### src/rtl/axi4_lite_master.sv
// axi4_lite_master: single-outstanding AXI4-Lite master turning a cmd/rsp port into AXI4-Lite reads and writes.
module axi4_lite_master #(
  parameter int ADDRESS_WIDTH = 32,
  parameter int DATA_WIDTH    = 32
) (
  input  logic                      ACLK,
  input  logic                      ARESETN,
  input  logic                      cmd_valid,
  output logic                      cmd_ready,
  input  logic                      cmd_write,
  input  logic [ADDRESS_WIDTH-1:0]  cmd_addr,
  input  logic [DATA_WIDTH-1:0]     cmd_wdata,
  input  logic [DATA_WIDTH/8-1:0]   cmd_wstrb,
  output logic                      rsp_valid,
  input  logic                      rsp_ready,
  output logic [DATA_WIDTH-1:0]     rsp_rdata,
  output logic [1:0]                rsp_resp,
  output logic [ADDRESS_WIDTH-1:0]  M_AXI_AWADDR,
  output logic                      M_AXI_AWVALID,
  input  logic                      M_AXI_AWREADY,
  output logic [DATA_WIDTH-1:0]     M_AXI_WDATA,
  output logic [DATA_WIDTH/8-1:0]   M_AXI_WSTRB,
  output logic                      M_AXI_WVALID,
  input  logic                      M_AXI_WREADY,
  input  logic [1:0]                M_AXI_BRESP,
  input  logic                      M_AXI_BVALID,
  output logic                      M_AXI_BREADY,
  output logic [ADDRESS_WIDTH-1:0]  M_AXI_ARADDR,
  output logic                      M_AXI_ARVALID,
  input  logic                      M_AXI_ARREADY,
  input  logic [DATA_WIDTH-1:0]     M_AXI_RDATA,
  input  logic [1:0]                M_AXI_RRESP,
  input  logic                      M_AXI_RVALID,
  output logic                      M_AXI_RREADY
);
  typedef enum logic [2:0] {S_IDLE, S_WADDR_DATA, S_WRESP, S_RADDR, S_RDATA, S_RESP} state_t;
  state_t                    r_state, w_next;
  logic [ADDRESS_WIDTH-1:0]  r_addr;
  logic [DATA_WIDTH-1:0]     r_wdata, r_rdata;
  logic [DATA_WIDTH/8-1:0]   r_wstrb;
  logic [1:0]                r_resp;
  logic                      r_aw_done, r_w_done;
  logic                      w_aw_hs, w_w_hs;
  // Every output is a decode of registered state; no AXI input reaches an AXI output.
  assign cmd_ready     = r_state == S_IDLE;
  assign rsp_valid     = r_state == S_RESP;
  assign M_AXI_AWVALID = (r_state == S_WADDR_DATA) && !r_aw_done;
  assign M_AXI_WVALID  = (r_state == S_WADDR_DATA) && !r_w_done;
  assign M_AXI_BREADY  = r_state == S_WRESP;
  assign M_AXI_ARVALID = r_state == S_RADDR;
  assign M_AXI_RREADY  = r_state == S_RDATA;
  assign M_AXI_AWADDR  = r_addr;
  assign M_AXI_ARADDR  = r_addr;
  assign M_AXI_WDATA   = r_wdata;
  assign M_AXI_WSTRB   = r_wstrb;
  assign rsp_rdata     = r_rdata;
  assign rsp_resp      = r_resp;
  assign w_aw_hs       = M_AXI_AWVALID && M_AXI_AWREADY;
  assign w_w_hs        = M_AXI_WVALID && M_AXI_WREADY;
  always_comb begin
    w_next = r_state;
    case (r_state)
      S_IDLE:       w_next = cmd_valid ? (cmd_write ? S_WADDR_DATA : S_RADDR) : S_IDLE;
      S_WADDR_DATA: w_next = ((r_aw_done || w_aw_hs) && (r_w_done || w_w_hs)) ? S_WRESP : S_WADDR_DATA;
      S_WRESP:      w_next = M_AXI_BVALID ? S_RESP : S_WRESP;
      S_RADDR:      w_next = M_AXI_ARREADY ? S_RDATA : S_RADDR;
      S_RDATA:      w_next = M_AXI_RVALID ? S_RESP : S_RDATA;
      S_RESP:       w_next = rsp_ready ? S_IDLE : S_RESP;
      default:      w_next = S_IDLE;
    endcase
  end
  always_ff @(posedge ACLK or negedge ARESETN) begin
    if (!ARESETN) begin
      r_state   <= S_IDLE;
      r_addr    <= '0;
      r_wdata   <= '0;
      r_wstrb   <= '0;
      r_rdata   <= '0;
      r_resp    <= '0;
      r_aw_done <= 1'b0;
      r_w_done  <= 1'b0;
    end else begin
      r_state <= w_next;
      if (r_state == S_IDLE && cmd_valid) begin
        r_addr    <= cmd_addr;
        r_wdata   <= cmd_wdata;
        r_wstrb   <= cmd_wstrb;
        r_aw_done <= 1'b0;
        r_w_done  <= 1'b0;
      end
      if (w_aw_hs) r_aw_done <= 1'b1;
      if (w_w_hs) r_w_done <= 1'b1;
      if (r_state == S_WRESP && M_AXI_BVALID) begin
        r_resp  <= M_AXI_BRESP;
        r_rdata <= '0;
      end
      if (r_state == S_RDATA && M_AXI_RVALID) begin
        r_rdata <= M_AXI_RDATA;
        r_resp  <= M_AXI_RRESP;
      end
    end
  end
endmodule

### config.mk
export PLATFORM = asap7
export DESIGN_NAME = axi4_lite_master
export DESIGN_NICKNAME = d
export VERILOG_FILES = /design/src/rtl/axi4_lite_master.sv
export SDC_FILE = /design/constraint.sdc
export NUM_CORES = 1
export LEC_CHECK = 0
export BUFFER_PORTS_ARGS = -buffer_cell BUFx2_ASAP7_75t_R
export CAP_MARGIN = 20
export CORE_UTILIZATION = 53
export CORNER = TC
export CTS_CLUSTER_SIZE = 16
export DETAILED_ROUTE_END_ITERATION = 10
export HOLD_SLACK_MARGIN = 8.0
export PLACE_DENSITY = 0.88
export SYNTH_ARGS = -nofsm -noshare
export SYNTH_HDL_FRONTEND = slang
export SYNTH_SLANG_ARGS = --single-unit
### constraint.sdc
# times in ps, capacitances in fF
create_clock -name ACLK -period 580 [get_ports ACLK]
set_clock_uncertainty 15 [all_clocks]
set_input_delay 174 -clock ACLK [delete_from_list [all_inputs] [get_ports ACLK]]
set_output_delay 174 -clock ACLK [all_outputs]
set_load 10 [all_outputs]
==> impl_metrics.tcl, run 1 <==
set metrics [dict create \
    status "completed" \
    power_density_nw_per_um2 16600 \
    drcViolationCount 0 \
    irDropWorstVdd_mv 6.60 \
    num_vias 5444 \
    cts_max_level 3 \
    clk_pin_slew_ps 28 \
    grt_use_total_pct 10.6 \
    design.final.nets 919 \
    avgSynthCellArea_sq_um 0.147 \
    tritoncts_buffers 9 \
    die_height_um 13.6 \
    worstPathRequired_ps 391 \
    highest_net_fanout_along_the_worst_path 12 \
    drive_above_1_share_pct 39.1 \
    async_reset_ff_share_pct 100 \
    routed-wl-m4_um 257 \
    ys_top_cells_by_area "DFFASRHQNx1_ASAP7_75t_R (57%), NOR2x1_ASAP7_75t_R (8.7%), AO21x1_ASAP7_75t_R (8.4%), INVx1_ASAP7_75t_R (6.9%), AO22x2_ASAP7_75t_R (6.1%)" \
    postCtsResizedCells 0 \
    initial_utilization_pct 54.6 \
    remaining_antenna_violation_count 0 \
    synthCells 487 \
    place.port_buffers 254 \
    tightestPinTransition_ps 233 \
    cts.root.buffer_cell "BUFx4_ASAP7_75t_R" \
    grt_pass1_wl_um 2480 \
    chipWidth_um 13.6 \
    worstSetupPathType "reg2out" \
    final_min_period_over_clock_period_pct 86.5 \
    num_io_pins 255 \
    setup-violations-final 0 \
    cts_post_setup_buffers_inserted 0 \
    final-hold-violation-count 0 \
    wl_m2_um 503 \
    syn_area_sq_um 71.5 \
    final-max-slew-violation-count 0 \
    max_slew_margin_pct 27.3 \
    placement_rows 42 \
    count_of_different_cell_masters_after_synthesis 27 \
    yosys_register_bits 107 \
    route.detailed.vias_per_inst 6.09 \
    grt_pass1_vias 5206 \
    clockBufferDepth 2 \
    synth_top_cells_by_count "INVx1_ASAP7_75t_R (113), DFFASRHQNx1_ASAP7_75t_R (107), NOR2x1_ASAP7_75t_R (71)" \
    area_delta_synth_final_pct 32.0 \
    yosys_warnings 1 \
    cellLeakagePower_uw 0.0594 \
    die-area_sq_um 185 \
    detailed_place_hpwl_um 1300 \
    antenna_diode_count 0 \
    synth.top_cell.area_share_pct 56.7 \
    placeableCoreArea_sq_um 131 \
    fin_util_pct 72.1 \
    yosys.area.top_type "DFFASRHQNx1_ASAP7_75t_R" \
    drt_first_iter_violations 116 \
    synth_flop_cell "DFFASRHQNx1_ASAP7_75t_R" \
    insertion_delay_ps 65 \
    finalWeightedCongestion 0.567 \
    clock-sinks 107 \
    wirelength_um 1620 \
    worstPathArrival_ps 312 \
    cts_tree "done" \
    startpoint_type "flop" \
    globalRoute.totalOverflow 0 \
    m3_length_um 721 \
    finalCriticalPeriod_ps 501 \
    timing.critical_path.to_type "output port" \
    detail_route.wl_per_cell_um 1.81 \
    cap_viol_max_count 0 \
    fin_setup_tns_ps 0 \
    dr.pass1.iters 4 \
    yosysSeqAreaShare_pct 56.7 \
    cts_hold_buf 0 \
    grt_start_max_net_pins 77 \
    rsz_0062_raised_after_global_routing "no" \
    hold_path.class "reg2reg" \
    max_freq_mhz 1990 \
    library_cell_with_the_highest_instance_count_after_synthesis "INVx1_ASAP7_75t_R" \
]
final cells by class:
cell class	instances	area [sq um]
timing repair buffer	258	19.1
tap	84	2.45
sequential	107	40.6
multi-input combinational	209	21.0
inverter	113	4.94
clock inverter	3	0.233
fill	619	36.6
clock buffer	13	1.55
tie	107	4.68
cells in the final DEF (no fill, tap or decap), types with 3 or more instances in the layout:
cell	n
AO22x2_ASAP7_75t_R	30
BUFx3_ASAP7_75t_R	3
OA21x2_ASAP7_75t_R	4
AO21x1_ASAP7_75t_R	69
AND3x1_ASAP7_75t_R	6
OR3x1_ASAP7_75t_R	4
NAND2x1_ASAP7_75t_R	5
OR4x1_ASAP7_75t_R	3
NOR2x1_ASAP7_75t_R	71
DFFASRHQNx1_ASAP7_75t_R	107
TIEHIx1_ASAP7_75t_R	107
BUFx2_ASAP7_75t_R	254
INVx1_ASAP7_75t_R	113
AND2x2_ASAP7_75t_R	4
BUFx4_ASAP7_75t_R	9
flip-flops by register name (all words and copies together), names as in the netlist:
| name | flops |
|---|---|
| M_AXI_ARADDR | 32 |
| M_AXI_WDATA | 32 |
| M_AXI_WSTRB | 4 |
| r_aw_done | 1 |
| r_state | 3 |
| r_w_done | 1 |
| rsp_rdata | 32 |
| rsp_resp | 2 |
cells by family (layout without fill, tap and decap cells):
family / count (synthesis) / count (layout) / synth area share, %
and+or+nand+nor: 97 / 97 / 12.2
other: 1 / 107 / 0.0611
buffers and inverters: 170 / 387 / 13.9
DFF: 107 / 107 / 56.7
AOI/OAI and AO/OA: 112 / 112 / 17.1
through the flow:
| step | total power (uW) | hold slack (ps) | cell area, sq um | instances | worst slack, ps |
|---|---|---|---|---|---|
| 6_report | 1570 | 51.6 | 94.4 | 894 | 78.5 |
| 5_1_grt | 1610 | 53.7 | 94.4 | 894 | 66.6 |
| 4_1_cts | 1570 | 52.1 | 94.4 | 894 | 79.3 |
| 3_5_place_dp | 1450 | 53.2 | 92.7 | 878 | 158 |
| 3_3_place_gp | 1440 | 53.5 | 92.7 | 878 | 162 |
| 2_1_floorplan | 1290 | 58.5 | 76.2 | 593 | 192 |
critical path, stage by stage, from the launching register on:
cell and delay (ps):
DFFASRHQNx1_ASAP7_75t_R 102, NAND2x1_ASAP7_75t_R 48, NOR2x1_ASAP7_75t_R 28, AND2x2_ASAP7_75t_R 31, BUFx2_ASAP7_75t_R 35
layer usage:
metal	share of wire [%]	up-vias	track usage [%]
M1	-	1994	-
M2	31	2790	22.0
M3	45	518	20.1
M4	16	140	4.79
M5	8.3	2	5.87
M6	0	0	0
M7	0	-	0
power by group:
part | switching, uW | total (uW) | leakage, uW | internal, uW
combinational | 732 | 1010 | 0.0393 | 281
clock | 69.1 | 120 | 0.00218 | 50.7
sequential | 72.8 | 432 | 0.0178 | 360
worst paths after layout:
path	start	to	slack, ps	cells after the start
max in group asynchronous	ARESETN	M_AXI_WDATA[24]	293	2
min in group asynchronous	ARESETN	M_AXI_ARADDR[15]	102	1
max	r_state[2]	M_AXI_WVALID	79	4
min	rsp_rdata[24]	rsp_rdata[24]	52	2
min reg2reg	rsp_rdata[24]	rsp_rdata[24]	52	2
max reg2reg	r_state[2]	rsp_rdata[29]	201	3
Power figures use the tool's default switching activity.
==> run 2: changes to the inputs <==
--- a/config.mk
+++ b/config.mk
@@ -7,12 +7,14 @@
 export LEC_CHECK = 0
 export BUFFER_PORTS_ARGS = -buffer_cell BUFx2_ASAP7_75t_R
 export CAP_MARGIN = 20
-export CORE_UTILIZATION = 53
+export CELL_PAD_IN_SITES_DETAIL_PLACEMENT = 1
+export CELL_PAD_IN_SITES_GLOBAL_PLACEMENT = 1
+export CORE_UTILIZATION = 40
 export CORNER = TC
 export CTS_CLUSTER_SIZE = 16
 export DETAILED_ROUTE_END_ITERATION = 10
 export HOLD_SLACK_MARGIN = 8.0
-export PLACE_DENSITY = 0.88
+export PLACE_DENSITY_LB_ADDON = 0.1
 export SYNTH_ARGS = -nofsm -noshare
 export SYNTH_HDL_FRONTEND = slang
 export SYNTH_SLANG_ARGS = --single-unit
==> run 2 against run 1 <==
Maximum frequency rose by 0.37%; cell area increased by 0.26%; die area rose by 27%; power fell by 0.62%; critical path depth unchanged; via count is 2.9% lower.
==> impl_metrics.tcl, run 2 (synthesis results as in run 1) <==
set metrics [dict create \
    worstPathRequired_ps 391 \
    rsz_0062_raised_after_global_routing "no" \
    final-instance-count-excl-fill 906 \
    irDropWorstVdd_mv 3.27 \
    detail_route.wl_per_cell_um 1.91 \
    cap_viol_max_count 0 \
    placed_cells 892 \
    insertion_delay_ps 65 \
    r2r-start "r_state[0]" \
    wirelength_um 1730 \
    grt_pass1_wl_um 2660 \
    die-area_sq_um 236 \
    timing.critical_path.slowest_stage_cell "DFFASRHQNx1_ASAP7_75t_R" \
    remaining_antenna_violation_count 0 \
    timing.critical_path.max_delay_family "simple AND/OR/NAND/NOR gates" \
    final-max-slew-violation-count 0 \
    layout.filler_cells 1309 \
    cts_post_setup_buffers_inserted 0 \
    final_min_period_over_clock_period_pct 86.1 \
    finalWeightedCongestion 0.552 \
    finalWorstSetupSlack_ps 80.4 \
    drcViolationCount 0 \
    grt_start_max_net_pins 70 \
    min_delay_path_depth 2 \
    antenna_diode_count 0 \
    startpoint_type "flop" \
    power_density_nw_per_um2 16400 \
    cellLeakagePower_uw 0.0592 \
    die_height_um 15.4 \
    route.detailed.vias_per_inst 5.84 \
    setup-violations-final 0 \
    highest_net_fanout_along_the_worst_path 12 \
    placeableCoreArea_sq_um 176 \
    globalRoute.totalOverflow 0 \
    clk_pin_slew_ps 29 \
    num_vias 5287 \
    worstPathArrival_ps 311 \
    grt_pass1_vias 5397 \
    grt_use_total_pct 8.93 \
    pre_cts_ws_ps 155 \
    clockBufferDepth 2 \
    cts_max_level 3 \
    timing.hold.worst.start "rsp_rdata[28]" \
    status "completed" \
    initial_utilization_pct 40.5 \
    hold_path.class "reg2reg" \
    critical_path.max_stage_delay_ps 101 \
    design.final.nets 919 \
    dr.pass1.iters 3 \
    postCtsResizedCells 0 \
    max_freq_mhz 2000 \
    num_io_pins 255 \
    cts.root.buffer_cell "BUFx4_ASAP7_75t_R" \
    chipWidth_um 15.4 \
    final-hold-violation-count 0 \
    timing.critical_path.to_type "output port" \
    totalPowerFinal_uw 1560 \
    max_slew_margin_pct 39.0 \
    place.port_buffers 254 \
    most_common_cell_after_layout_fill_and_taps_aside "BUFx2_ASAP7_75t_R" \
    detailed_place_hpwl_um 1380 \
    drt_first_iter_violations 96 \
    worstSetupPathType "reg2out" \
    fin_setup_tns_ps 0 \
    worstReg2RegEnd "M_AXI_WDATA[31]" \
    cts_tree "done" \
    crit_path_cell_trace "NAND2x1, NOR2x1, AND2x2, BUFx2" \
    placement_rows 49 \
    commonest_cells_after_routing_fill_and_taps_aside "BUFx2_ASAP7_75t_R (255), INVx1_ASAP7_75t_R (113), DFFASRHQNx1_ASAP7_75t_R (107), TIEHIx1_ASAP7_75t_R (107), NOR2x1_ASAP7_75t_R (71)" \
    finalCriticalPeriod_ps 500 \
    worstPathBufferInverterCount 1 \
    clock-sinks 107 \
    min_delay_worst_endpoint "rsp_rdata[28]" \
    cts_hold_buf 0 \
    tightestPinTransition_ps 195 \
    tritoncts_buffers 9 \
    worstRegToRegCells 5 \
    area_delta_synth_final_pct 32.4 \
    drive_above_1_share_pct 39.0 \
    rrSetupSlack_ps 185 \
]
[run 2: cell count changes in the layout (fill, tap and decap cells not counted), sizes merged]
cell  delta
INV      -2
[run 2: tightest hold or removal path, delay by kind of cell, from the launching register on]
kind                   cells  cell delay (ps)
DFF                        1               56
AOI/OAI and AO/OA          1               19
buffers and inverters      1               10
[run 2: per-stage QoR]
stage                     cell area (sq um)  hold slack [ps]  util, %
after global placement                 93.1             53.0     52.8
after global routing                   94.7             53.2     53.7
after CTS                              94.7             52.1     53.7
after detailed placement               93.1             53.0     52.8
final                                  94.7             51.8     53.7
after floorplan                        76.2             58.5        -
[run 2: worst max path at each step]
stage,from,to,cells after the start
2_1_floorplan,r_state[0],M_AXI_ARVALID,3
3_3_place_gp,r_state[2],M_AXI_WVALID,4
3_5_place_dp,r_state[2],M_AXI_WVALID,4
4_1_cts,r_state[2],M_AXI_WVALID,4
5_1_grt,r_state[2],M_AXI_WVALID,4
6_report,r_state[2],M_AXI_AWVALID,4
[run 2: report_power, final]
part | total [uW] | switching (uW) | internal [uW]
logic | 1010 | 731 | 281
clock network | 114 | 66.9 | 46.8
registers | 431 | 71.1 | 360
[run 2: metal layers]
layer,global-route usage [%],vias up,wire (um)
M1,-,1992,-
M2,18.9,2766,596
M3,16.1,370,745
M4,4.09,157,219
M5,5.51,2,173
M6,0,0,0
M7,0,-,0
[run 2: area by class of cell]
type	count	area, sq um	share of cell area, %
clock buffers	13	1.47	1.56
clock inverters	1	0.0875	0.0924
inverters	113	4.94	5.22
multi-input cells	209	21.0	22.1
flip-flops and latches	107	40.6	42.8
well taps	98	2.86	3.02
tie cells	107	4.68	4.94
repair buffers	258	19.1	20.2
==> run 3: changes to the inputs <==
--- a/config.mk
+++ b/config.mk
@@ -15,6 +15,7 @@
 export DETAILED_ROUTE_END_ITERATION = 10
 export HOLD_SLACK_MARGIN = 8.0
 export PLACE_DENSITY_LB_ADDON = 0.1
+export REMOVE_ABC_BUFFERS = 1
 export SYNTH_ARGS = -nofsm -noshare
 export SYNTH_HDL_FRONTEND = slang
 export SYNTH_SLANG_ARGS = --single-unit
==> run 3 against run 2 <==
Count of clock-buffer cells in the layout grew 1; cell area grew 0.29%; power grew 0.87%; critical endpoint unchanged; largest power group unchanged.
==> impl_metrics.tcl, run 3 (synthesis results as in run 1) <==
set metrics [dict create \
    status "completed" \
    most_common_cell_after_layout_fill_and_taps_aside "BUFx2_ASAP7_75t_R" \
    detail_route.wl_per_cell_um 1.88 \
    globalRoute.totalOverflow 0 \
    worstPathArrival_ps 309 \
    remaining_antenna_violation_count 0 \
    tritoncts_buffers 9 \
    drt_first_iter_violations 146 \
    worstRegToRegCells 5 \
    design.final.nets 918 \
    drive_above_1_share_pct 39.1 \
    dpl_cell_area_sq_um 93.0 \
    detailed_place_hpwl_um 1380 \
    die-area_sq_um 236 \
    final-hold-violation-count 0 \
    worstPathRequired_ps 391 \
    insertion_delay_ps 67 \
    cellLeakagePower_uw 0.0596 \
    highest_net_fanout_along_the_worst_path 12 \
    timing.critical_path.to_type "output port" \
    design_area_sq_um 95.0 \
    finalWeightedCongestion 0.565 \
    max_freq_mhz 2010 \
    num_vias 5252 \
    area_delta_synth_final_pct 32.8 \
    placeableCoreArea_sq_um 176 \
    tightestPinTransition_ps 236 \
    wirelength_um 1710 \
    route.detailed.vias_per_inst 5.79 \
    cts_post_setup_buffers_inserted 0 \
    power_density_nw_per_um2 16500 \
    setup-violations-final 0 \
    grt_start_max_net_pins 66 \
    final_min_period_over_clock_period_pct 85.8 \
    max_slew_margin_pct 26.2 \
    irDropWorstVdd_mv 2.75 \
    final-max-slew-violation-count 0 \
    finalCriticalPeriod_ps 498 \
    cts_hold_buf 0 \
    startpoint_type "flop" \
    commonest_cells_after_routing_fill_and_taps_aside "BUFx2_ASAP7_75t_R (254), INVx1_ASAP7_75t_R (113), DFFASRHQNx1_ASAP7_75t_R (107), TIEHIx1_ASAP7_75t_R (107), NOR2x1_ASAP7_75t_R (71)" \
    clockBufferDepth 2 \
    cap_viol_max_count 0 \
    timing.critical_path.slowest_stage_cell "DFFASRHQNx1_ASAP7_75t_R" \
    antenna_diode_count 0 \
    grt_use_total_pct 8.90 \
    clock-sinks 107 \
    drcViolationCount 0 \
    initial_utilization_pct 40.5 \
    cts_tree "done" \
    placement_rows 49 \
    dr.pass1.iters 3 \
    postCtsResizedCells 0 \
    clk_pin_slew_ps 30 \
    chipWidth_um 15.4 \
    die_height_um 15.4 \
    cts.root.buffer_cell "BUFx4_ASAP7_75t_R" \
    cts_max_level 3 \
    hold_path.class "reg2reg" \
    critical_path.max_stage_delay_ps 101 \
    grt_pass1_wl_um 2650 \
    grt_pass1_vias 5340 \
    place.port_buffers 254 \
    worstSetupPathType "reg2out" \
    num_io_pins 255 \
    min_delay_path_depth 2 \
    fin_setup_tns_ps 0 \
    crit_path_cell_trace "NAND2x1, NOR2x1, AND2x2, BUFx2" \
    rsz_0062_raised_after_global_routing "no" \
    rrSetupSlack_ps 187 \
]
run 3: cell count changes in the layout (fill, tap and decap cells not counted):
cell | previous run | this run
BUFx6f_ASAP7_75t_R | 0 | 2
INVx4_ASAP7_75t_R | 1 | 0
BUFx3_ASAP7_75t_R | 3 | 1
BUFx2_ASAP7_75t_R | 255 | 254
INVx5_ASAP7_75t_R | 0 | 1
BUFx10_ASAP7_75t_R | 4 | 3
INVx3_ASAP7_75t_R | 0 | 1
BUFx8_ASAP7_75t_R | 0 | 2
run 3: stage by stage:
step	setup slack (ps)	total power (uW)	instances	hold slack [ps]	utilization, %
after floorplan	189	1230	536	59.6	-
after global placement	161	1450	891	53.4	52.7
after detailed placement	156	1460	891	53.2	52.7
after CTS	79.8	1580	907	52.3	53.8
after global routing	67.7	1620	907	54.2	53.8
final	82.2	1570	907	52.3	53.8
run 3: layer usage:
metal	global-route usage (%)	wire length, um
M7	0	0
M4	4.70	247
M6	0	0
M2	18.8	587
M3	16.3	740
M5	4.50	133
run 3: cell type report:
type / count / area (sq um)
clock inverter: 2 / 0.175
tie: 107 / 4.68
sequential: 107 / 40.6
tap: 98 / 2.86
inverter: 113 / 4.94
clock buffer: 14 / 1.75
fill: 1307 / 81.5
timing repair buffer: 257 / 19.0
multi-input combinational: 209 / 21.0
run 3: worst max-delay path, delay by kind of cell (launching register included):
family        cells  cell delay, ps
flops             1             101
simple gates      3             106
buf+inv           1              35
run 3: final timing paths:
kind / endpoint / startpoint
max in group asynchronous: M_AXI_WDATA[7] / ARESETN
min reg2reg: rsp_rdata[23] / rsp_rdata[23]
max: M_AXI_AWVALID / r_state[2]
min: rsp_rdata[23] / rsp_rdata[23]
min in group asynchronous: M_AXI_WDATA[14] / ARESETN
max reg2reg: M_AXI_ARADDR[16] / r_state[0]
run 3: where the power goes:
part           leakage [uW]  total, uW  switching, uW  internal, uW
clock               0.00244        126           68.7          57.5
sequential           0.0178        431           71.4           359
combinational        0.0393       1010            731           282
total                0.0596       1570            871           699
